## src/rtl/run_monitor_pkg.sv

```systemverilog
// Shared types and constants for the run monitor: FSM state encoding and the ebreak opcode.
package run_monitor_pkg;

    typedef enum logic [2:0] {
        S_RUN,
        S_DRAIN,
        S_RD,
        S_WAIT,
        S_OUT,
        S_DONE
    } state_t;

    localparam logic [31:0] OPC_EBREAK = 32'h0010_0073;

endpackage

```

## src/rtl/run_mon_sat_counter.sv

```systemverilog
// Up-counter with synchronous clear that sticks at all-ones instead of wrapping.
module run_mon_sat_counter #(
    parameter int unsigned W = 32
) (
    input  logic         clk,
    input  logic         clear,
    input  logic         enable,
    output logic [W-1:0] count
);

    always_ff @(posedge clk) begin
        if (clear) begin
            count <= '0;
        end else if (enable && (count != '1)) begin
            count <= count + W'(1);
        end
    end

endmodule

```

## src/rtl/run_monitor.sv

```systemverilog
// Run controller: detects halt/timeout, waits a drain window, then dumps data memory over valid/ready.
// Optional RUN_MONITOR_TOHOST_EN adds a tohost-store end condition with pass/fail verdict.
module run_monitor
    import run_monitor_pkg::*;
#(
    parameter logic [31:0]       HALT_INST      = OPC_EBREAK,
    parameter int unsigned       CNT_W          = 32,
    parameter int unsigned       TIMEOUT_CYCLES = 20000,
    parameter int unsigned       DRAIN_CYCLES   = 5,
    parameter int unsigned       DUMP_WORDS     = 20,
    parameter int unsigned       ADDR_W         = 32,
    parameter logic [ADDR_W-1:0] DUMP_BASE      = '0
`ifdef RUN_MONITOR_TOHOST_EN
   ,parameter logic [ADDR_W-1:0] TOHOST_ADDR    = '0
`endif
) (
    input  logic              clk,
    input  logic              reset,
    input  logic              inst_valid,
    input  logic [31:0]       inst,
    output logic              mem_rd_en,
    output logic [ADDR_W-1:0] mem_rd_addr,
    input  logic [31:0]       mem_rd_data,
    output logic              dump_valid,
    input  logic              dump_ready,
    output logic [31:0]       dump_data,
    output logic [15:0]       dump_index,
    output logic [CNT_W-1:0]  cycle_count,
    output logic              halted,
    output logic              timed_out,
`ifdef RUN_MONITOR_TOHOST_EN
    input  logic              st_en,
    input  logic [ADDR_W-1:0] st_addr,
    input  logic [31:0]       st_data,
    output logic              pass,
    output logic              fail,
`endif
    output logic              done
);

    localparam logic [CNT_W-1:0] TO_LAST    = CNT_W'(TIMEOUT_CYCLES - 1);
    localparam logic [31:0]      DRAIN_LAST = 32'(DRAIN_CYCLES - 1);
    localparam logic [15:0]      LAST_IDX   = 16'(DUMP_WORDS - 1);

    state_t      state;
    logic [15:0] idx;
    logic [31:0] drain_cnt;
    logic        halt_hit;
    logic        tohost_hit;
    logic        stop_hit;
    logic        timeout_hit;

    always_comb begin
        halt_hit    = (state == S_RUN) && inst_valid && (inst == HALT_INST);
`ifdef RUN_MONITOR_TOHOST_EN
        tohost_hit  = (state == S_RUN) && st_en && (st_addr == TOHOST_ADDR);
`else
        tohost_hit  = 1'b0;
`endif
        stop_hit    = halt_hit || tohost_hit;
        timeout_hit = (TIMEOUT_CYCLES != 0) && (state == S_RUN) && (cycle_count == TO_LAST);
    end

    // The cycle that ends the run (halt or timeout) is not added to the count.
    run_mon_sat_counter #(.W(CNT_W)) u_cycle_cnt (
        .clk    (clk),
        .clear  (reset),
        .enable ((state == S_RUN) && !stop_hit && !timeout_hit),
        .count  (cycle_count)
    );

    run_mon_sat_counter #(.W(32)) u_drain_cnt (
        .clk    (clk),
        .clear  (reset || (state != S_DRAIN)),
        .enable (state == S_DRAIN),
        .count  (drain_cnt)
    );

    assign dump_index = idx;

    always_ff @(posedge clk) begin
        if (reset) begin
            state       <= S_RUN;
            idx         <= '0;
            mem_rd_en   <= 1'b0;
            mem_rd_addr <= '0;
            dump_valid  <= 1'b0;
            dump_data   <= '0;
            halted      <= 1'b0;
            timed_out   <= 1'b0;
            done        <= 1'b0;
`ifdef RUN_MONITOR_TOHOST_EN
            pass        <= 1'b0;
            fail        <= 1'b0;
`endif
        end else begin
            mem_rd_en <= 1'b0;
            unique case (state)
                S_RUN: begin
                    if (stop_hit) begin
                        halted      <= halt_hit;
                        mem_rd_addr <= DUMP_BASE;
`ifdef RUN_MONITOR_TOHOST_EN
                        pass        <= tohost_hit && (st_data == 32'd1);
                        fail        <= tohost_hit && (st_data != 32'd1);
`endif
                        if (DRAIN_CYCLES == 0) begin
                            state     <= S_RD;
                            mem_rd_en <= 1'b1;
                        end else begin
                            state <= S_DRAIN;
                        end
                    end else if (timeout_hit) begin
                        timed_out   <= 1'b1;
                        mem_rd_addr <= DUMP_BASE;
                        mem_rd_en   <= 1'b1;
                        state       <= S_RD;
                    end
                end
                S_DRAIN: begin
                    if (drain_cnt == DRAIN_LAST) begin
                        mem_rd_en <= 1'b1;
                        state     <= S_RD;
                    end
                end
                S_RD: state <= S_WAIT;
                S_WAIT: begin
                    dump_data  <= mem_rd_data;
                    dump_valid <= 1'b1;
                    state      <= S_OUT;
                end
                S_OUT: begin
                    if (dump_ready) begin
                        dump_valid <= 1'b0;
                        if (idx == LAST_IDX) begin
                            done  <= 1'b1;
                            state <= S_DONE;
                        end else begin
                            idx         <= idx + 16'd1;
                            mem_rd_addr <= mem_rd_addr + ADDR_W'(4);
                            mem_rd_en   <= 1'b1;
                            state       <= S_RD;
                        end
                    end
                end
                S_DONE: state <= S_DONE;
                default: state <= S_RUN;
            endcase
        end
    end

endmodule
```

## config.mk

```make
export PLATFORM = asap7
export DESIGN_NAME = run_monitor
export DESIGN_NICKNAME = d
export VERILOG_FILES = /design/src/rtl/run_monitor_pkg.sv /design/src/rtl/run_mon_sat_counter.sv /design/src/rtl/run_monitor.sv
export SDC_FILE = /design/constraint.sdc
export NUM_CORES = 1
export LEC_CHECK = 0
export ABC_CLOCK_PERIOD_IN_PS = 2010
export BUFFER_PORTS_ARGS = -buffer_cell BUFx2_ASAP7_75t_R
export CAP_MARGIN = 20
export CORE_UTILIZATION = 61
export CORNER = WC
export CTS_BUF_LIST = BUFx16f_ASAP7_75t_R
export DETAILED_ROUTE_END_ITERATION = 8
export PLACE_DENSITY = 0.95
export SETUP_SLACK_MARGIN = 30.0
export SLEW_MARGIN = 10
export SYNTH_ARGS = -nofsm -noshare
export SYNTH_HDL_FRONTEND = slang
export SYNTH_HIERARCHICAL = 1
export SYNTH_MINIMUM_KEEP_SIZE = 0
export SYNTH_SLANG_ARGS = --single-unit
export TNS_END_PERCENT = 20
```

## constraint.sdc

```tcl
# times in ps, capacitances in fF
create_clock -name clk -period 2010 [get_ports clk]
set_clock_uncertainty 10 [all_clocks]
set_input_delay 502.5 -clock clk [delete_from_list [all_inputs] [get_ports clk]]
set_output_delay 502.5 -clock clk [all_outputs]
set_load 2 [all_outputs]
```

## asap7_excerpts/config.mk

```make
# From asap7/config.mk (excerpt)
# A value set with ?= is a default, which the design's own settings replace.
export DONT_USE_CELLS          = *x1p*_ASAP7* *xp*_ASAP7*
export DONT_USE_CELLS          += SDF* ICG*
export IO_PLACER_H             ?= M4
export IO_PLACER_V             ?= M5
export MIN_ROUTING_LAYER       ?= M2
export MIN_CLK_ROUTING_LAYER   ?= M4
export MAX_ROUTING_LAYER       ?= M7
```

## asap7_excerpts/tech.lef

```lef
# From asap7/lef/asap7_tech_1x_201209.lef (excerpt)
LAYER M2
  TYPE ROUTING ;
  DIRECTION HORIZONTAL ;
  WIDTH 0.018 ;
  PITCH 0.045 0.036 ;
END M2
LAYER M3
  TYPE ROUTING ;
  DIRECTION VERTICAL ;
  PITCH 0.036 ;
  WIDTH 0.018 ;
END M3
LAYER M4
  TYPE ROUTING ;
  DIRECTION HORIZONTAL ;
  PITCH 0.048 ;
  WIDTH 0.024 ;
END M4
LAYER M5
  TYPE ROUTING ;
  DIRECTION VERTICAL ;
  PITCH 0.048 ;
  WIDTH 0.024 ;
END M5
LAYER M6
  TYPE ROUTING ;
  DIRECTION HORIZONTAL ;
  PITCH 0.064 ;
  WIDTH 0.032 ;
END M6
LAYER M7
  TYPE ROUTING ;
  DIRECTION VERTICAL ;
  PITCH 0.064 ;
  WIDTH 0.032 ;
  TYPE ROUTING ;
  DIRECTION VERTICAL ;
END M7
# From asap7/lef/asap7sc7p5t_28_R_1x_220121a.lef (excerpt)
SITE asap7sc7p5t
  CLASS CORE ;
  SIZE 0.054 BY 0.270 ;
END asap7sc7p5t
```

## asap7_excerpts/setRC.tcl

```tcl
# From asap7/setRC.tcl (excerpt)
# kohm/um and fF/um, for estimates until the routed wires are extracted.
set_layer_rc -layer M2 -resistance 4.62311E-02 -capacitance 1.84542E-01
set_layer_rc -layer M3 -resistance 3.63251E-02 -capacitance 1.53955E-01
set_layer_rc -layer M4 -resistance 2.03083E-02 -capacitance 1.89434E-01
set_layer_rc -layer M5 -resistance 1.93005E-02 -capacitance 1.71593E-01
set_layer_rc -layer M6 -resistance 1.18619E-02 -capacitance 1.76146E-01
set_layer_rc -layer M7 -resistance 1.25311E-02 -capacitance 1.47030E-01
set_wire_rc -signal -resistance 3.23151E-02 -capacitance 1.73323E-01
set_wire_rc -clock -resistance 5.13971E-02 -capacitance 1.44549E-01
```

## asap7_excerpts/cells.lib

```liberty
/* Excerpt of the cell library that the flow read, with its values unchanged. It holds, for a
   selection of cell families, the type with the most total area after synthesis (run 1). It also
   covers part of the worst setup path after layout (run 1). Delay tables are given for some arcs of
   that path, cut to the rows and columns near its slews and loads. Where several tables fit an
   arc's edges, the slowest sets its delay; tables that set no delay on this path are left out.
   Units and nominal conditions, the same in each file, are given once. Other cells, attributes and
   tables are omitted. */
/* asap7/lib/NLDM/asap7sc7p5t_INVBUF_RVT_SS_nldm_220122.lib.gz */
library (asap7sc7p5t_INVBUF_RVT_SS_nldm_211120) {
  delay_model : table_lookup;
  capacitive_load_unit (1,ff);
  leakage_power_unit : "1pW";
  time_unit : "1ps";
  voltage_unit : "1V";
  nom_temperature : 100;
  nom_voltage : 0.63;
  operating_conditions (PVT_0P63V_100C) {
    process : 1;
    temperature : 100;
    voltage : 0.63;
  }
  lu_table_template (delay_template_7x7_x1) {
    variable_1 : input_net_transition;
    variable_2 : total_output_net_capacitance;
  }
  cell (BUFx2_ASAP7_75t_R) {
    area : 0.0729;
    pin (Y) {
      direction : output;
      function : "A";
      timing () {
        related_pin : "A";
        timing_sense : positive_unate;
        timing_type : combinational;
        cell_fall (delay_template_7x7_x1) {
          index_1 ("5, 10");
          index_2 ("1.44, 2.88, 5.76");
          values ( \
            "27.6902, 32.3373, 40.2369", \
            "29.3422, 33.9744, 41.8852" \
          );
        }
      }
    }
    pin (A) {
      direction : input;
      capacitance : 0.5065;
    }
  }
  cell (INVx1_ASAP7_75t_R) {
    area : 0.04374;
    leakage_power () {
      value : 707.158;
    }
    pin (Y) {
      direction : output;
      function : "!A";
    }
    pin (A) {
      direction : input;
      capacitance : 0.578766;
    }
  }
}
/* asap7/lib/NLDM/asap7sc7p5t_OA_RVT_SS_nldm_211120.lib.gz */
library (asap7sc7p5t_OA_RVT_SS_nldm_211120) {
  lu_table_template (delay_template_7x7_x1) {
    variable_1 : input_net_transition;
    variable_2 : total_output_net_capacitance;
  }
  cell (OA211x2_ASAP7_75t_R) {
    area : 0.11664;
    pin (Y) {
      direction : output;
      function : "(A1 * B * C) + (A2 * B * C)";
      timing () {
        related_pin : "A2";
        timing_sense : positive_unate;
        timing_type : combinational;
        cell_fall (delay_template_7x7_x1) {
          index_1 ("20, 40, 80, 160, 320");
          index_2 ("1.44, 2.88, 5.76, 11.52");
          values ( \
            "52.4528, 58.554, 68.2722, 84.5117", \
            "58.2497, 64.3504, 74.0541, 90.2688", \
            "70.5449, 76.6304, 86.3603, 102.518", \
            "88.66, 95.2225, 105.325, 122.179", \
            "113.472, 120.685, 131.54, 148.657" \
          );
        }
      }
    }
    pin (A1) {
      direction : input;
      capacitance : 0.452518;
    }
    pin (A2) {
      direction : input;
      capacitance : 0.481403;
    }
    pin (B) {
      direction : input;
      capacitance : 0.364942;
    }
    pin (C) {
      direction : input;
      capacitance : 0.375156;
    }
  }
  cell (OAI21x1_ASAP7_75t_R) {
    area : 0.11664;
    pin (Y) {
      direction : output;
      function : "(!A1 * !A2) + (!B)";
      timing () {
        related_pin : "B";
        timing_sense : negative_unate;
        timing_type : combinational;
        when : "(!A1 * A2)";
        cell_rise (delay_template_7x7_x1) {
          index_1 ("40, 80");
          index_2 ("5.76, 11.52, 23.04");
          values ( \
            "37.7898, 56.5249, 93.3597", \
            "51.2348, 71.7405, 108.416" \
          );
        }
      }
    }
    pin (A1) {
      direction : input;
      capacitance : 1.02824;
    }
    pin (A2) {
      direction : input;
      capacitance : 0.874367;
    }
    pin (B) {
      direction : input;
      capacitance : 1.16756;
    }
  }
}
/* asap7/lib/NLDM/asap7sc7p5t_SEQ_RVT_SS_nldm_220123.lib */
library (asap7sc7p5t_SEQ_RVT_SS_nldm_220123) {
  cell (DFFHQNx1_ASAP7_75t_R) {
    area : 0.2916;
    leakage_power () {
      value : 3148.24;
    }
    pin (QN) {
      direction : output;
      function : "IQN";
    }
    pin (CLK) {
      direction : input;
      capacitance : 0.446638;
    }
    pin (D) {
      direction : input;
      capacitance : 0.524726;
    }
    ff (IQN,IQNN) {
      clocked_on : "CLK";
      next_state : "!D";
    }
  }
}
/* asap7/lib/NLDM/asap7sc7p5t_SIMPLE_RVT_SS_nldm_211120.lib.gz */
library (asap7sc7p5t_SIMPLE_RVT_SS_nldm_211120) {
  lu_table_template (delay_template_7x7_x1) {
    variable_1 : input_net_transition;
    variable_2 : total_output_net_capacitance;
  }
  cell (NAND2x1_ASAP7_75t_R) {
    area : 0.08748;
    leakage_power () {
      value : 1019.9;
    }
    pin (Y) {
      direction : output;
      function : "(!A) + (!B)";
    }
    pin (A) {
      direction : input;
      capacitance : 0.924899;
    }
    pin (B) {
      direction : input;
      capacitance : 0.924444;
    }
  }
  cell (NOR2x1_ASAP7_75t_R) {
    area : 0.08748;
    pin (Y) {
      direction : output;
      function : "(!A * !B)";
      timing () {
        related_pin : "A";
        timing_sense : negative_unate;
        timing_type : combinational;
        cell_fall (delay_template_7x7_x1) {
          index_1 ("80, 160, 320");
          index_2 ("2.88, 5.76");
          values ( \
            "49.1963, 65.5221", \
            "68.5181, 90.6727", \
            "95.4401, 126.185" \
          );
        }
      }
    }
    pin (A) {
      direction : input;
      capacitance : 0.940205;
    }
    pin (B) {
      direction : input;
      capacitance : 0.955654;
    }
  }
  cell (OR4x1_ASAP7_75t_R) {
    area : 0.10206;
    leakage_power () {
      value : 1032.95;
    }
    pin (Y) {
      direction : output;
      function : "(A) + (B) + (C) + (D)";
      timing () {
        related_pin : "B";
        timing_sense : positive_unate;
        timing_type : combinational;
        cell_fall (delay_template_7x7_x1) {
          index_1 ("10, 20, 40, 80");
          index_2 ("1.44, 2.88");
          values ( \
            "60.7786, 70.8689", \
            "62.5703, 72.6589", \
            "66.5584, 76.6712", \
            "74.5163, 84.7357" \
          );
        }
      }
      timing () {
        related_pin : "D";
        timing_sense : positive_unate;
        timing_type : combinational;
        cell_fall (delay_template_7x7_x1) {
          index_1 ("5, 10, 20, 40");
          index_2 ("0.72, 1.44");
          values ( \
            "56.8821, 63.1783", \
            "57.9101, 64.2198", \
            "59.705, 66.0229", \
            "62.8918, 69.2171" \
          );
        }
      }
    }
    pin (A) {
      direction : input;
      capacitance : 0.553988;
    }
    pin (B) {
      direction : input;
      capacitance : 0.50988;
    }
    pin (C) {
      direction : input;
      capacitance : 0.505853;
    }
    pin (D) {
      direction : input;
      capacitance : 0.524946;
    }
  }
}
```

Word-level counts from Yosys, hierarchy flattened. Index checks and enable logic that the tools add are counted.

Flip-flop bits (word level): 152. Bits of input ports: 68. Output and inout bits: 117. Logic and storage cells: 72.

Add/subtract/negate cells: 4. Equality and inequality tests: 16. Mux-type cells: 19. Bitwise logic cells: 2. Reductions and logical operators: 20.

Operators with widths (count): $mux 32 (4); $add 32x1->32 const B (2); $ne 32x32->1 const B (2); $pmux 32 s2 (1); $add 32x3->32 const B (1); $eq 32x15->1 const B (1); $eq 32x21->1 const B (1); $eq 32x3->1 const B (1); $pmux 3 s6 (1); $add 16x1->16 const B (1); $eq 16x5->1 const B (1); $mux 3 (5); $reduce_and 3->1 (4); $logic_and 1x1->1 (7); $eq 3x2->1 const B (2); $eq 3x3->1 const B (2); $mux 1 (6); $ne 2x2->1 const B (3); $reduce_and 2->1 (2); $reduce_and 4->1 (1); $reduce_bool 2->1 (2); $eq 3x1->1 const B (1); $logic_not 3->1 (1); $ne 3x1->1 const B (1); other kinds (6) (8).

Logic depth before layout (Yosys ltp). Gate-level depths: netlist (run 1).

Depth in word-level cells: 7. Gate-level depth with buffers: 12. Gate-level depth less buffers: 9.

By module. The synthesis (run 1) kept the hierarchy.

Modules (own cells, without submodules): run_monitor (instances 1, cells an instance 577, area each 67.214 µm², seq. area each 25.078 µm²); run_mon_sat_counter (instances 2, cells an instance 206, area each 25.850 µm², seq. area each 9.331 µm²).

Worst setup path before layout (run 1). No wires, ideal clock.

Path kind: input to register. From: in inst[12]. To: reg u_cycle_cnt.count[20]. Setup time: 27.6 ps. Arrival: 969.0 ps. Slack: 1003.4 ps. Stages on the path: 10. Path buffers: 2. Path through: OR4x1 -> OR4x1 -> OR4x1 -> OA211x2 -> BUFx2 -> AND5x1 -> OAI21x1 -> OR3x1 -> OA211x2 -> BUFx2.

Cells in the longest elaborated chain, start to end: 6.

RTL lines: start, declared (line run_monitor.sv:20) `input logic [31:0] inst,`; $eq 32x21->1 (line run_monitor.sv:54) `halt_hit = (state == S_RUN) && inst_valid && (inst == HALT_INST);`; $logic_and 1x1->1 (line run_monitor.sv:54); $logic_not 1->1 (line run_monitor.sv:68) `.enable ((state == S_RUN) && !stop_hit && !timeout_hit),`; $logic_and 1x1->1 (2 in a row) (line run_monitor.sv:68); $logic_and 1x1->1 (line run_mon_sat_counter.sv:14) `end else if (enable && (count != '1)) begin`; end signal, assigned (line run_mon_sat_counter.sv:15) `count <= count + W'(1);`; end, declared (line run_mon_sat_counter.sv:8) `output logic [W-1:0] count`.

Every way passes these cells. A chain may end at the register's enable or synchronous reset.

Worst setup path in the final report (run 1).
From: in inst[12]. To: reg u_cycle_cnt.count[15].

Same word-level chain as after synthesis.

The excerpt's cells in the synthesized netlist (run 1).
Instances and area: DFFHQNx1 (count 150, area of all instances 43.740 µm²); INVx1 (count 176, area of all instances 7.698 µm²); OR4x1 (count 68, area of all instances 6.940 µm²); NAND2x1 (count 69, area of all instances 6.036 µm²); OA211x2 (count 51, area of all instances 5.949 µm²); BUFx2 (count 79, area of all instances 5.759 µm²); OAI21x1 (count 26, area of all instances 3.033 µm²); NOR2x1 (count 26, area of all instances 2.274 µm²); types not in the excerpt (24) (count 344, area of all instances 37.485 µm²); total (count 989, area of all instances 118.914 µm²).

Worst setup path after layout (run 1), arc by arc. Extracted parasitics: loads include the wires, and delays are computed at the effective capacitance, not at the whole load.

Path kind: input to register. Arrival at the input port: 502.5 ps.

Arcs: BUFx2 (timing arc A to Y, transitions fall to fall, wire delay to the input 0.0 ps, input transition 0.1 ps, output load 0.56 fF, cell delay 23.2 ps, output arrival 525.7 ps); OR4x1 (timing arc D to Y, transitions fall to fall, wire delay to the input 0.0 ps, input transition 10.6 ps, output load 0.57 fF, cell delay 56.7 ps, output arrival 582.4 ps); OR4x1 (timing arc D to Y, transitions fall to fall, wire delay to the input 0.0 ps, input transition 20.3 ps, output load 0.56 fF, cell delay 58.4 ps, output arrival 640.8 ps); OR4x1 (timing arc B to Y, transitions fall to fall, wire delay to the input 0.0 ps, input transition 20.2 ps, output load 2.37 fF, cell delay 68.9 ps, output arrival 709.8 ps); OA211x2 (timing arc A2 to Y, transitions fall to fall, wire delay to the input 0.4 ps, input transition 40.3 ps, output load 11.15 fF, cell delay 88.1 ps, output arrival 798.3 ps); OAI21x1 (timing arc B to Y, transitions fall to rise, wire delay to the input 1.6 ps, input transition 75.6 ps, output load 15.66 fF, cell delay 81.9 ps, output arrival 881.7 ps); NOR2x1 (timing arc A to Y, transitions rise to fall, wire delay to the input 2.3 ps, input transition 241.1 ps, output load 3.32 fF, cell delay 86.1 ps, output arrival 970.1 ps); OA211x2 (timing arc A2 to Y, transitions fall to fall, wire delay to the input 0.2 ps, input transition 90.1 ps, output load 0.60 fF, cell delay 69.2 ps, output arrival 1039.6 ps).

Arrival: 1039.7 ps. Required time: 2065.9 ps. Slack: 1026.2 ps.

==> results of run 1 <==
sequential cells by signal (all words and copies together), names as in the netlist:
register / flops
u_drain_cnt/count: 32
dump_valid: 1
halted: 1
dump_index: 16
timed_out: 1
dump_data: 32
done: 1
state: 3
mem_rd_en: 1
u_cycle_cnt/count: 32
mem_rd_addr: 30
cell families after synthesis:
| kind of cell | count (synthesis) |
|---|---|
| xor+xnor | 7 |
| flops | 150 |
| buf+inv | 272 |
| compound gates | 188 |
| other cells | 1 |
| simple gates | 371 |
worst max-delay path, cell delays in order:
cell                 delay (ps)
BUFx2_ASAP7_75t_R            23
OR4x1_ASAP7_75t_R            57
OR4x1_ASAP7_75t_R            58
OR4x1_ASAP7_75t_R            69
OA211x2_ASAP7_75t_R          88
OAI21x1_ASAP7_75t_R          82
NOR2x1_ASAP7_75t_R           86
OA211x2_ASAP7_75t_R          69
worst paths after layout:
path                   from                     to  slack [ps]  depth (start not counted)
setup / recovery   inst[12]  u_cycle_cnt/count[15]        1026                          8
hold / removal    timed_out              timed_out          70                          1
setup reg to reg   state[1]         dump_index[10]        1281                          9
hold reg to reg   timed_out              timed_out          70                          1
power by group:
group	switching (mW)	internal (mW)	total [mW]
clock	0.0325	0.0554	0.0881
combinational	0.00193	0.00185	0.00511
sequential	0.000199	0.0702	0.0708
total	0.0346	0.128	0.164
layout make-up:
type | count | area [um^2] | share of cell area
tie cells | 2 | 0.08748 | 0.0006432
clock buffers | 20 | 6.415 | 0.04717
flip-flops and latches | 150 | 43.74 | 0.3216
well taps | 102 | 2.974 | 0.02187
repair buffers | 188 | 13.73 | 0.1010
clock inverters | 12 | 1.677 | 0.01233
inverters | 176 | 7.713 | 0.05671
multi-input cells | 566 | 59.66 | 0.4387
layer usage:
layer,GRT usage,vias to the layer above,part of all wire
M4,0.02949,157,0.095
M7,0,-,0
M1,-,3602,-
M5,0.03908,0,0.049
M6,0,0,0
M2,0.2603,4875,0.34
M3,0.2487,691,0.51
synth_stat cells, drive strengths merged (12+ instances only):
cell type / instances / share of area
AND2: 13 / 0.0096
AND3: 36 / 0.026
AO21: 43 / 0.032
AOI21: 24 / 0.024
AOI211: 20 / 0.029
AOI221: 12 / 0.021
BUF: 96 / 0.065
DFFHQN: 150 / 0.37
INV: 176 / 0.065
NAND2: 69 / 0.051
NOR2: 26 / 0.019
OA211: 51 / 0.050
OAI21: 26 / 0.026
OR2: 25 / 0.019
OR3: 72 / 0.053
OR4: 84 / 0.074
OR5: 25 / 0.025
==> run summary, run 1 <==
The die is 15.96 um tall. The total overflow reported by the global router came out at 0. M4 layer wire length in the routed design: 243 um. The post-synthesis xor/xnor area fraction was 0.009441; the max-cap violation count was 0.

In the final routing, the length of wire on M2 measures 876 um. Detailed placement ended at an HPWL of 1853 um. The logs give 191.8 um^2 for the area inside the core boundary and 4106 um for the global-route wire length before repair. Total via count in the routed design: 9325. The most used flip-flop cell after synthesis is DFFHQNx1_ASAP7_75t_R.

For the count of instances resized after the clock tree is built, the log shows 0. Total global-route track usage: 0.1189. The filler-free cell count of the finished design was 1216. For the number of top-level pins, the log shows 185. For this run, the detailed router's first-pass iteration total came to 4. The finished cells cover 136.0 um^2. For the hold buffer count at cts, the log shows 0.

Summed over all layers, the routed wires come to 2562 um. Entering global routing, the biggest net connects 51 pins. Of all nets on the critical path, the largest fanout is 20.

Summed over all cells, the static leakage comes to 1860 nW. The final cell utilization of the core came out at 0.7089. The clock drives 150 sinks. Data arrives at the worst endpoint at 1040 ps.

The layout overhead on the synthesized area was 14.37%. The largest family of logic cells by synthesized area was simple AND/OR/NAND/NOR gates. In this run the worst hold path is classified as register to register. The category of the critical setup timing path is primary input to register. The post-CTS setup buffer count is 0, and the later-pin clock latency in the skew report is 82 ps. TritonCTS built the clock tree. The tools report the number of distinct standard cells referenced by the synthesized netlist as 32.

In the routed layout, each cell is associated on average with a via count of 7.669. The worst slew margin relative to its limit is 0.1820, and the post-route minimum period is 983.8 ps. The logs give 2066 ps for the critical path data required time and 8682 for the number of global-route vias before repair.

In this run the horizontal extent of the chip is 15.96 um. The cell area that synthesis handed to floorplanning was 118.9 um^2. The root buffer cell chosen for the clock tree is BUFx16f_ASAP7_75t_R. The worst-margin pin slew is 261.8 ps, and the adder and majority cell fraction of the synthesized area is 0. Timing analysis after detailed placement gives a worst setup slack of 952.3 ps.

The run gives 51 as the number of rows in the core area. The complex-gate fraction of the synthesized area came out at 0.1916. The run finished with clean final reports. The number of max-slew violations in the final report was 0. Derived from the worst setup path, the maximum achievable clock frequency is 1016 MHz. STA classifies the critical path startpoint as a primary input. At the end of routability-driven placement, the weighted congestion stood at 0.5754. Leaving out fill and tap cells, the most frequent cells in the layout are 186 x BUFx2_ASAP7_75t_R, 177 x INVx1_ASAP7_75t_R, 150 x DFFHQNx1_ASAP7_75t_R. The logs give 850 for the number of fillers in the final layout and 0 for the count of antenna-violating nets left after detailed routing.

The final hold violation count is 0. Setup repair after global routing left no endpoint under its margin. For this run, the post-layout net count is 1169.

The DRC marker count from the first detailed-route iteration was 282; the post-synthesis average cell area was 0.1202 um^2. The simple logic cell fraction of the synthesized area is 0.3006. The commonest non-fill, non-tap cell in the layout is BUFx2_ASAP7_75t_R.

Power spread over the standard cell area amounts to 1206 nW/um^2. In this run the cell area measured after placement is 127.9 um^2. Overall power: 164.0 uW.

After detailed routing, the number of remaining DRC violations is 0. Count of endpoints failing setup in the final report: 0. The M3 wire length was 1317 um; the count of buffers from port buffering was 182.

The flip-flop and latch count after synthesis works out to 150. During synthesis, Yosys emitted a total of 34 warnings. The H-tree depth was 4; the aggregate negative setup slack was 0 ps. The fraction of synthesis flops using an asynchronous set or reset pin is 0.

Hold timing on the final database bottoms out at a slack of 70.33 ps. No sink is reached through more buffers than the 2 on the longest clock path. The number of buffers added by the clock tree synthesis step was 17. The number of antenna diodes in the final layout is 0. The ratio of cells with drive above 1 in the final layout is 0.3133. The initial core utilization was 0.6198; the clock transition at the register clock pins on the worst setup and hold paths after CTS was 16 ps. The final cycle utilization of the critical path is 0.4894. The worst path meets setup with 1026 ps of slack.

In the synthesized netlist, the number of instances is 989. The tools report the peak supply drop as 0.8115 mV. The kind of capture point of the worst setup path is a register.

The number of placed instances, taps included, is 1184. Portion of the post-synthesis area used by sequential elements: 0.3678. The floorplan step defined a die boundary enclosing 254.8 um^2.

After detailed routing, the average wire length per cell comes to 2.107 um.
Power figures use the tool's default switching activity.
==> run 2: changes to the inputs <==
--- a/config.mk
+++ b/config.mk
@@ -5,14 +5,14 @@
 export SDC_FILE = /design/constraint.sdc
 export NUM_CORES = 1
 export LEC_CHECK = 0
-export ABC_CLOCK_PERIOD_IN_PS = 2010
+export ABC_CLOCK_PERIOD_IN_PS = 810
 export BUFFER_PORTS_ARGS = -buffer_cell BUFx2_ASAP7_75t_R
 export CAP_MARGIN = 20
-export CORE_UTILIZATION = 61
+export CORE_UTILIZATION = 51
 export CORNER = WC
 export CTS_BUF_LIST = BUFx16f_ASAP7_75t_R
 export DETAILED_ROUTE_END_ITERATION = 8
-export PLACE_DENSITY = 0.95
+export PLACE_DENSITY = 0.9
 export SETUP_SLACK_MARGIN = 30.0
 export SLEW_MARGIN = 10
 export SYNTH_ARGS = -nofsm -noshare
==> constraint.sdc (replaced) <==
# times in ps, capacitances in fF
create_clock -name clk -period 810 [get_ports clk]
set_clock_uncertainty 10 [all_clocks]
set_input_delay 202.5 -clock clk [delete_from_list [all_inputs] [get_ports clk]]
set_output_delay 202.5 -clock clk [all_outputs]
set_load 2 [all_outputs]
==> run summary, run 2 (synthesized netlist as in run 1, its figures left out) <==
The final hold violation count was 0 (unchanged); the worst setup slack for register-to-register paths was 136 ps (-1145 ps). The critical path is of the register to register type. STA classifies the critical path startpoint as a register. Maximum net fanout on the critical path: 8 (-60%).

In this run the worst hold path is classified as register to register. The area taken by flip-flops and latches was 43.74 um^2 (unchanged). For the M2 usage in global routing, the log shows 0.2227 (-0.03764).

For the global routing M3 resource utilization, the log shows 0.2123 (-0.03645). The tools report the max-cap violation count as 0 (unchanged). For the number of rows in the core area, the log shows 56 (+9.8%). The chip width was 17.27 um (+8.2%). The run gives 0.02761 (-0.001880) as the routing usage on M4.

The count of buffers from port buffering works out to 182 (unchanged). The number of nets in the final layout was 1172 (+0.26%). The run gives 0 (unchanged) as the hold buffer count at cts. TritonCTS built the clock tree. The tools report the routed wire length as 2565 um (+0.12%).

Setup repair after global routing left no endpoint under its margin. For the peak supply drop, the log shows 2.152 mV (+170%). The DRC marker count from the first detailed-route iteration came out at 261 (-7.4%).

The number of design rule violations left after detail routing is 0 (unchanged), and the largest net degree at the start of global routing is 67 (+31%). The logs give 0.2189 (+0.03691) for the worst slew margin relative to its limit and 1197 (+1.1%) for the number of instances in the placed design. The average vias per placed instance is 7.568 (-1.3%), and the count of endpoints failing setup in the final report is 0 (unchanged).

The flow ran to the end, and the final reports show no timing, DRC or antenna violations. The number of max-slew violations in the final report is 0 (unchanged). The detailed-router iteration count before antenna repair was 4 (unchanged). The global-route layer with the greatest usage is M2. The clock transition at the register clock pins on the worst setup and hold paths after CTS works out to 17 ps (about the same). The logs give 230.2 um^2 (+20%) for the area inside the core boundary and 185 (unchanged) for the number of top-level pins.

The number of global-route vias before repair came out at 8618 (-0.74%). The tightest hold margin is 70.59 ps (+0.2539 ps). The number of fillers in the final layout is 1137 (+34%), and the filler-free cell count of the finished design is 1229 (+1.1%). The largest registers in the layout are dump_data (32), u_cycle_cnt/count (32), u_drain_cnt/count (32). The logs give 855 ps (-1211 ps) for the critical path data required time and 0 ps (unchanged) for the aggregate negative setup slack. CTS placed an instance of BUFx16f_ASAP7_75t_R at the clock tree root.

Worst-path cell with the longest stage delay: OR5x2_ASAP7_75t_R. The run gives 84 ps (+2 ps) as the later-pin clock latency in the skew report. Final cell utilization of the core: 0.5923 (-0.1166). For the total half-perimeter wirelength after legalization and detailed placement, the log shows 1898 um (+2.4%). For the total via count in the routed design, the log shows 9301 (-0.26%).

Footprint of the multi-input gates: 59.66 um^2 (unchanged). Counting stages on the worst path, the most repeated cell is OR4x1_ASAP7_75t_R. The vertical die dimension works out to 17.27 um (+8.2%).

The total clock sinks was 150 (unchanged); the signal arrival time at the worst endpoint was 719 ps (-320 ps). The commonest non-fill, non-tap cell in the layout was BUFx2_ASAP7_75t_R. The count of antenna-violating nets left after detailed routing is 0 (unchanged). The ratio of cells with drive above 1 in the final layout is 0.3160 (+0.002740), and the final cycle utilization of the critical path is 0.8322. The tools report the total overflow reported by the global router as 0 (unchanged). The fmax came out at 1483 MHz. The logs give 0 (unchanged) for the antenna diode count and 135.9 ps (-890.3 ps) for the setup slack of the critical path after layout. The largest stage delay on the critical path works out to 105 ps (+17 ps). In this design, the largest share of critical-path delay is due to simple AND/OR/NAND/NOR gates. The ratio of total power to cell area is 2970 nW/um^2 (+150%), and the post-route minimum period is 674.1 ps. The tools report the total global-route track usage as 0.1027 (-0.01621). The global-route wire length before repair was 4097 um (-0.22%).

The worst setup path is captured at a register. The run gives 17 (unchanged) as the number of buffers added by the clock tree synthesis step. The wire length per cell was 2.087 um (-0.94%). The top cell types in the final layout, fill and taps aside, are 186 x BUFx2_ASAP7_75t_R, 176 x INVx1_ASAP7_75t_R, 150 x DFFHQNx1_ASAP7_75t_R.

The H-tree depth came out at 4 (unchanged). The post-CTS setup buffer count was 0 (unchanged). The signal on the critical path passes through OR5x2 > OR5x2 > OR4x1 > OR4x1 > OR3x1 > OR4x1 > OAI21x1.

The count of instances resized after the clock tree is built came out at 0 (unchanged). Relative to the synthesized area, the layout overhead comes to 14.69%. The pre-CTS setup slack was 93.70 ps (-858.6 ps); the leakage dissipation was 1869 nW (+0.51%).

The worst-margin pin slew works out to 250.0 ps (-11.81 ps). The final weighted congestion in routability-driven placement is 0.5854 (+1.7%). The initial core utilization came out at 0.5165 (-0.1034). The number of buffer and inverter instances along the worst setup path came out at 0 (-1). Maximum number of buffers from clock root to sink: 2 (unchanged). The total die area was 298.2 um^2 (+17%).
[run 2: changes by cell type in the layout (fill, tap and decap cells not counted), sizes merged]
cell     previous run  this run
CKINVDC             3         2
INV               185       186
BUF               208       211
[run 2: layout make-up]
cell class / instances / share of cell area
Tie cell: 2 / 0.0006414
Sequential cell: 150 / 0.3207
Inverter: 176 / 0.05655
Tap cell: 112 / 0.02395
Multi-Input combinational cell: 566 / 0.4375
Timing Repair Buffer: 191 / 0.1028
Clock inverter: 12 / 0.01080
Clock buffer: 20 / 0.04704
[run 2: routing by layer]
| layer | wire [um] | up-vias |
|---|---|---|
| M6 | 0 | 0 |
| M1 | - | 3608 |
| M5 | 140 | 0 |
| M7 | 0 | - |
| M4 | 241 | 169 |
| M3 | 1289 | 684 |
| M2 | 894 | 4840 |
[run 2: final timing paths]
path,to,startpoint,cells after the start
setup / recovery,mem_rd_addr[31],mem_rd_addr[2],7
hold / removal,timed_out,timed_out,1
setup reg to reg,mem_rd_addr[31],mem_rd_addr[2],7
hold reg to reg,timed_out,timed_out,1
[run 2: power by group]
group / leakage (nW) / switching (mW) / internal, mW
logic: 1340 / 0.00478 / 0.00463
registers: 376 / 0.000489 / 0.174
clock network: 158 / 0.0814 / 0.138
[run 2: metrics by stage]
step	total power, mW	area, um^2
floorplan	0.1862	119.0
global placement	0.1905	128.5
detailed placement	0.1906	128.5
CTS	0.4056	136.4
global route	0.4120	136.4
finish	0.4050	136.4
==> run 3: changes to the inputs <==
--- a/config.mk
+++ b/config.mk
@@ -5,7 +5,7 @@
 export SDC_FILE = /design/constraint.sdc
 export NUM_CORES = 1
 export LEC_CHECK = 0
-export ABC_CLOCK_PERIOD_IN_PS = 810
+export ABC_CLOCK_PERIOD_IN_PS = 610
 export BUFFER_PORTS_ARGS = -buffer_cell BUFx2_ASAP7_75t_R
 export CAP_MARGIN = 20
 export CORE_UTILIZATION = 51
==> constraint.sdc (replaced) <==
# times in ps, capacitances in fF
create_clock -name clk -period 610 [get_ports clk]
set_clock_uncertainty 10 [all_clocks]
set_input_delay 152.5 -clock clk [delete_from_list [all_inputs] [get_ports clk]]
set_output_delay 152.5 -clock clk [all_outputs]
set_load 2 [all_outputs]
==> run summary, run 3 (synthesized netlist as in run 1, its figures left out) <==
Cell chosen for the clock root: BUFx16f_ASAP7_75t_R. The logs give 0 (unchanged) for the hold buffer count at cts and 0.02448 (-0.003125) for the routing usage on M4. For the DRC marker count from the first detailed-route iteration, the log shows 229 (-12%).

The tools report the detailed-router iteration count before antenna repair as 4 (unchanged). The average vias per placed instance is 7.299 (-3.6%), and the maximum number of buffers from clock root to sink is 2 (unchanged). TritonCTS built the clock tree.

The worst-margin pin slew came out at 212.1 ps (-37.82 ps). The initial core utilization was 0.5165 (unchanged); the signal arrival time at the worst endpoint was 620 ps (-99 ps). The cell area after layout is 143.6 um^2 (+5.3%), and the total die area is 298.2 um^2 (unchanged).

The M2 usage in global routing came out at 0.2279 (+0.005253). Leaving out fill and tap cells, the most frequent cells in the layout are 261 x BUFx2_ASAP7_75t_R, 171 x INVx1_ASAP7_75t_R, 150 x DFFHQNx1_ASAP7_75t_R. The count of endpoints failing setup in the final report is 0 (unchanged).

For the tightest hold margin, the log shows 70.04 ps (-0.5486 ps). The post-route minimum period was 576.5 ps (-97.62 ps); the ratio of cells with drive above 1 in the final layout was 0.3704 (+0.05441). The path class of the lowest-slack min-delay path is register to register.

Maximum net fanout on the critical path: 4 (-4). Final weighted congestion in routability-driven placement: 0.5993 (+2.4%). The largest registers in the layout are dump_data (32), u_cycle_cnt/count (32), u_drain_cnt/count (32). STA classifies the critical path endpoint as a register.

The area growth from synthesis to layout is 20.73%. The flow ran to the end, and the final reports show no timing, DRC or antenna violations. The global routing M3 resource utilization was 0.2184 (+0.006100). The largest net degree at the start of global routing came out at 67 (unchanged). The area inside the core boundary was 230.2 um^2 (unchanged). The tools report the placed standard-cell area as 133.7 um^2 (+4.0%). Number of global-route vias before repair: 9037 (+4.9%). For the max-cap violation count, the log shows 0 (unchanged). Vertical die dimension: 17.27 um (unchanged). For the number of design rule violations left after detail routing, the log shows 0 (unchanged). The peak supply drop is 2.676 mV (+24%). For the count of antenna-violating nets left after detailed routing, the log shows 0 (unchanged). Setup repair after global routing could not meet its margin everywhere. The antenna diode count is 0 (unchanged).

The worst setup path is launched from a register. The number of buffers added by the clock tree synthesis step was 17 (unchanged). The run gives 0.3371 (+0.1182) as the worst slew margin relative to its limit.

For the number of top-level pins, the log shows 185 (unchanged). The total global-route track usage is 0.1042 (+0.001547). The routed wire length is 2633 um (+2.7%), and the number of nets in the final layout is 1259 (+7.4%). The logs give 4195 um (+2.4%) for the global-route wire length before repair and 2047 nW (+9.5%) for the leakage dissipation. For the total half-perimeter wirelength after legalization and detailed placement, the log shows 1973 um (+4.0%).

The chip width was 17.27 um (unchanged). Clock transition at the register clock pins on the worst setup and hold paths after CTS: 18 ps (about the same). The number of rows in the core area is 56 (unchanged). The wire length per cell is 2.001 um (-4.1%). The global-route layer with the greatest usage was M2. The ratio of total power to cell area was 3729 nW/um^2 (+26%); the number of max-slew violations in the final report was 0 (unchanged).

The final cycle utilization of the critical path is 0.9450 (+0.1128), and the fmax is 1735 MHz (+17%). The logs give 4 (unchanged) for the H-tree depth and 86 ps (+2 ps) for the later-pin clock latency in the skew report. The category of the critical setup timing path is register to register. For the critical path data required time, the log shows 654 ps (-202 ps). The run gives 0 (unchanged) as the total overflow reported by the global router.

Commonest non-fill, non-tap cell in the layout: BUFx2_ASAP7_75t_R. Count of buffers from port buffering: 182 (unchanged). The total clock sinks is 150 (unchanged). The logs give 9605 (+3.3%) for the total via count in the routed design and 0 (unchanged) for the final hold violation count.
==> run 3: report_power, final <==
group | internal (mW) | switching, mW | leakage, nW
logic | 0.00654 | 0.00695 | 1510
clock network | 0.177 | 0.112 | 157
registers | 0.231 | 0.000161 | 376
==> run 3: critical path: stages, from the launching register on <==
cell                  delay (ps)
DFFHQNx1_ASAP7_75t_R          78
OR5x2_ASAP7_75t_R             92
OR5x2_ASAP7_75t_R             89
OR4x1_ASAP7_75t_R             76
OR4x1_ASAP7_75t_R             69
BUFx2_ASAP7_75t_R             42
OR4x2_ASAP7_75t_R             71
AOI21x1_ASAP7_75t_R           19
==> run 3: path summary, 6_finish.rpt <==
kind / slack, ps / to / depth (start not counted) / start
setup reg to reg: 34 / mem_rd_addr[30] / 7 / mem_rd_addr[2]
hold reg to reg: 70 / timed_out / 1 / timed_out
hold / removal: 70 / timed_out / 1 / timed_out
setup / recovery: 34 / mem_rd_addr[30] / 7 / mem_rd_addr[2]
==> run 3: final cells by class <==
type	instances	area, um^2
clock buffer	19	6.094
clock inverter	13	1.925
fill	1053	86.68
inverter	176	7.786
multi-input combinational	566	59.81
sequential	150	43.74
tap	112	3.266
tie	2	0.08748
timing repair buffer	278	20.86
==> run 3: repair_timing <==
| action | in CTS | in global routing |
|---|---|---|
| gates resized for setup | 3 | 2 |
| setup buffers | 11 | 11 |
| pin swaps | 7 | 15 |
| endpoints found under the setup margin | 38 | 46 |
==> run 3: through the flow <==
stage	utilization	worst slack [ps]	total power [mW]	cells	setup TNS, ps
global placement	0.5806	-12.46	0.2530	1262	-55.27
finish	0.6235	33.52	0.5354	1316	0
floorplan	-	-22.75	0.2468	990	-39.53
detailed placement	0.5806	-19.35	0.2532	1262	-157.0
global route	0.6235	21.39	0.5443	1316	0
CTS	0.6199	27.05	0.5367	1305	0
==> run 3: routing by layer <==
layer | vias up | share of wire | wire (um)
M1 | 3782 | - | -
M2 | 4987 | 0.35 | 930
M3 | 674 | 0.50 | 1329
M4 | 162 | 0.090 | 236
M5 | 0 | 0.052 | 136
M6 | 0 | 0 | 0
M7 | - | 0 | 0
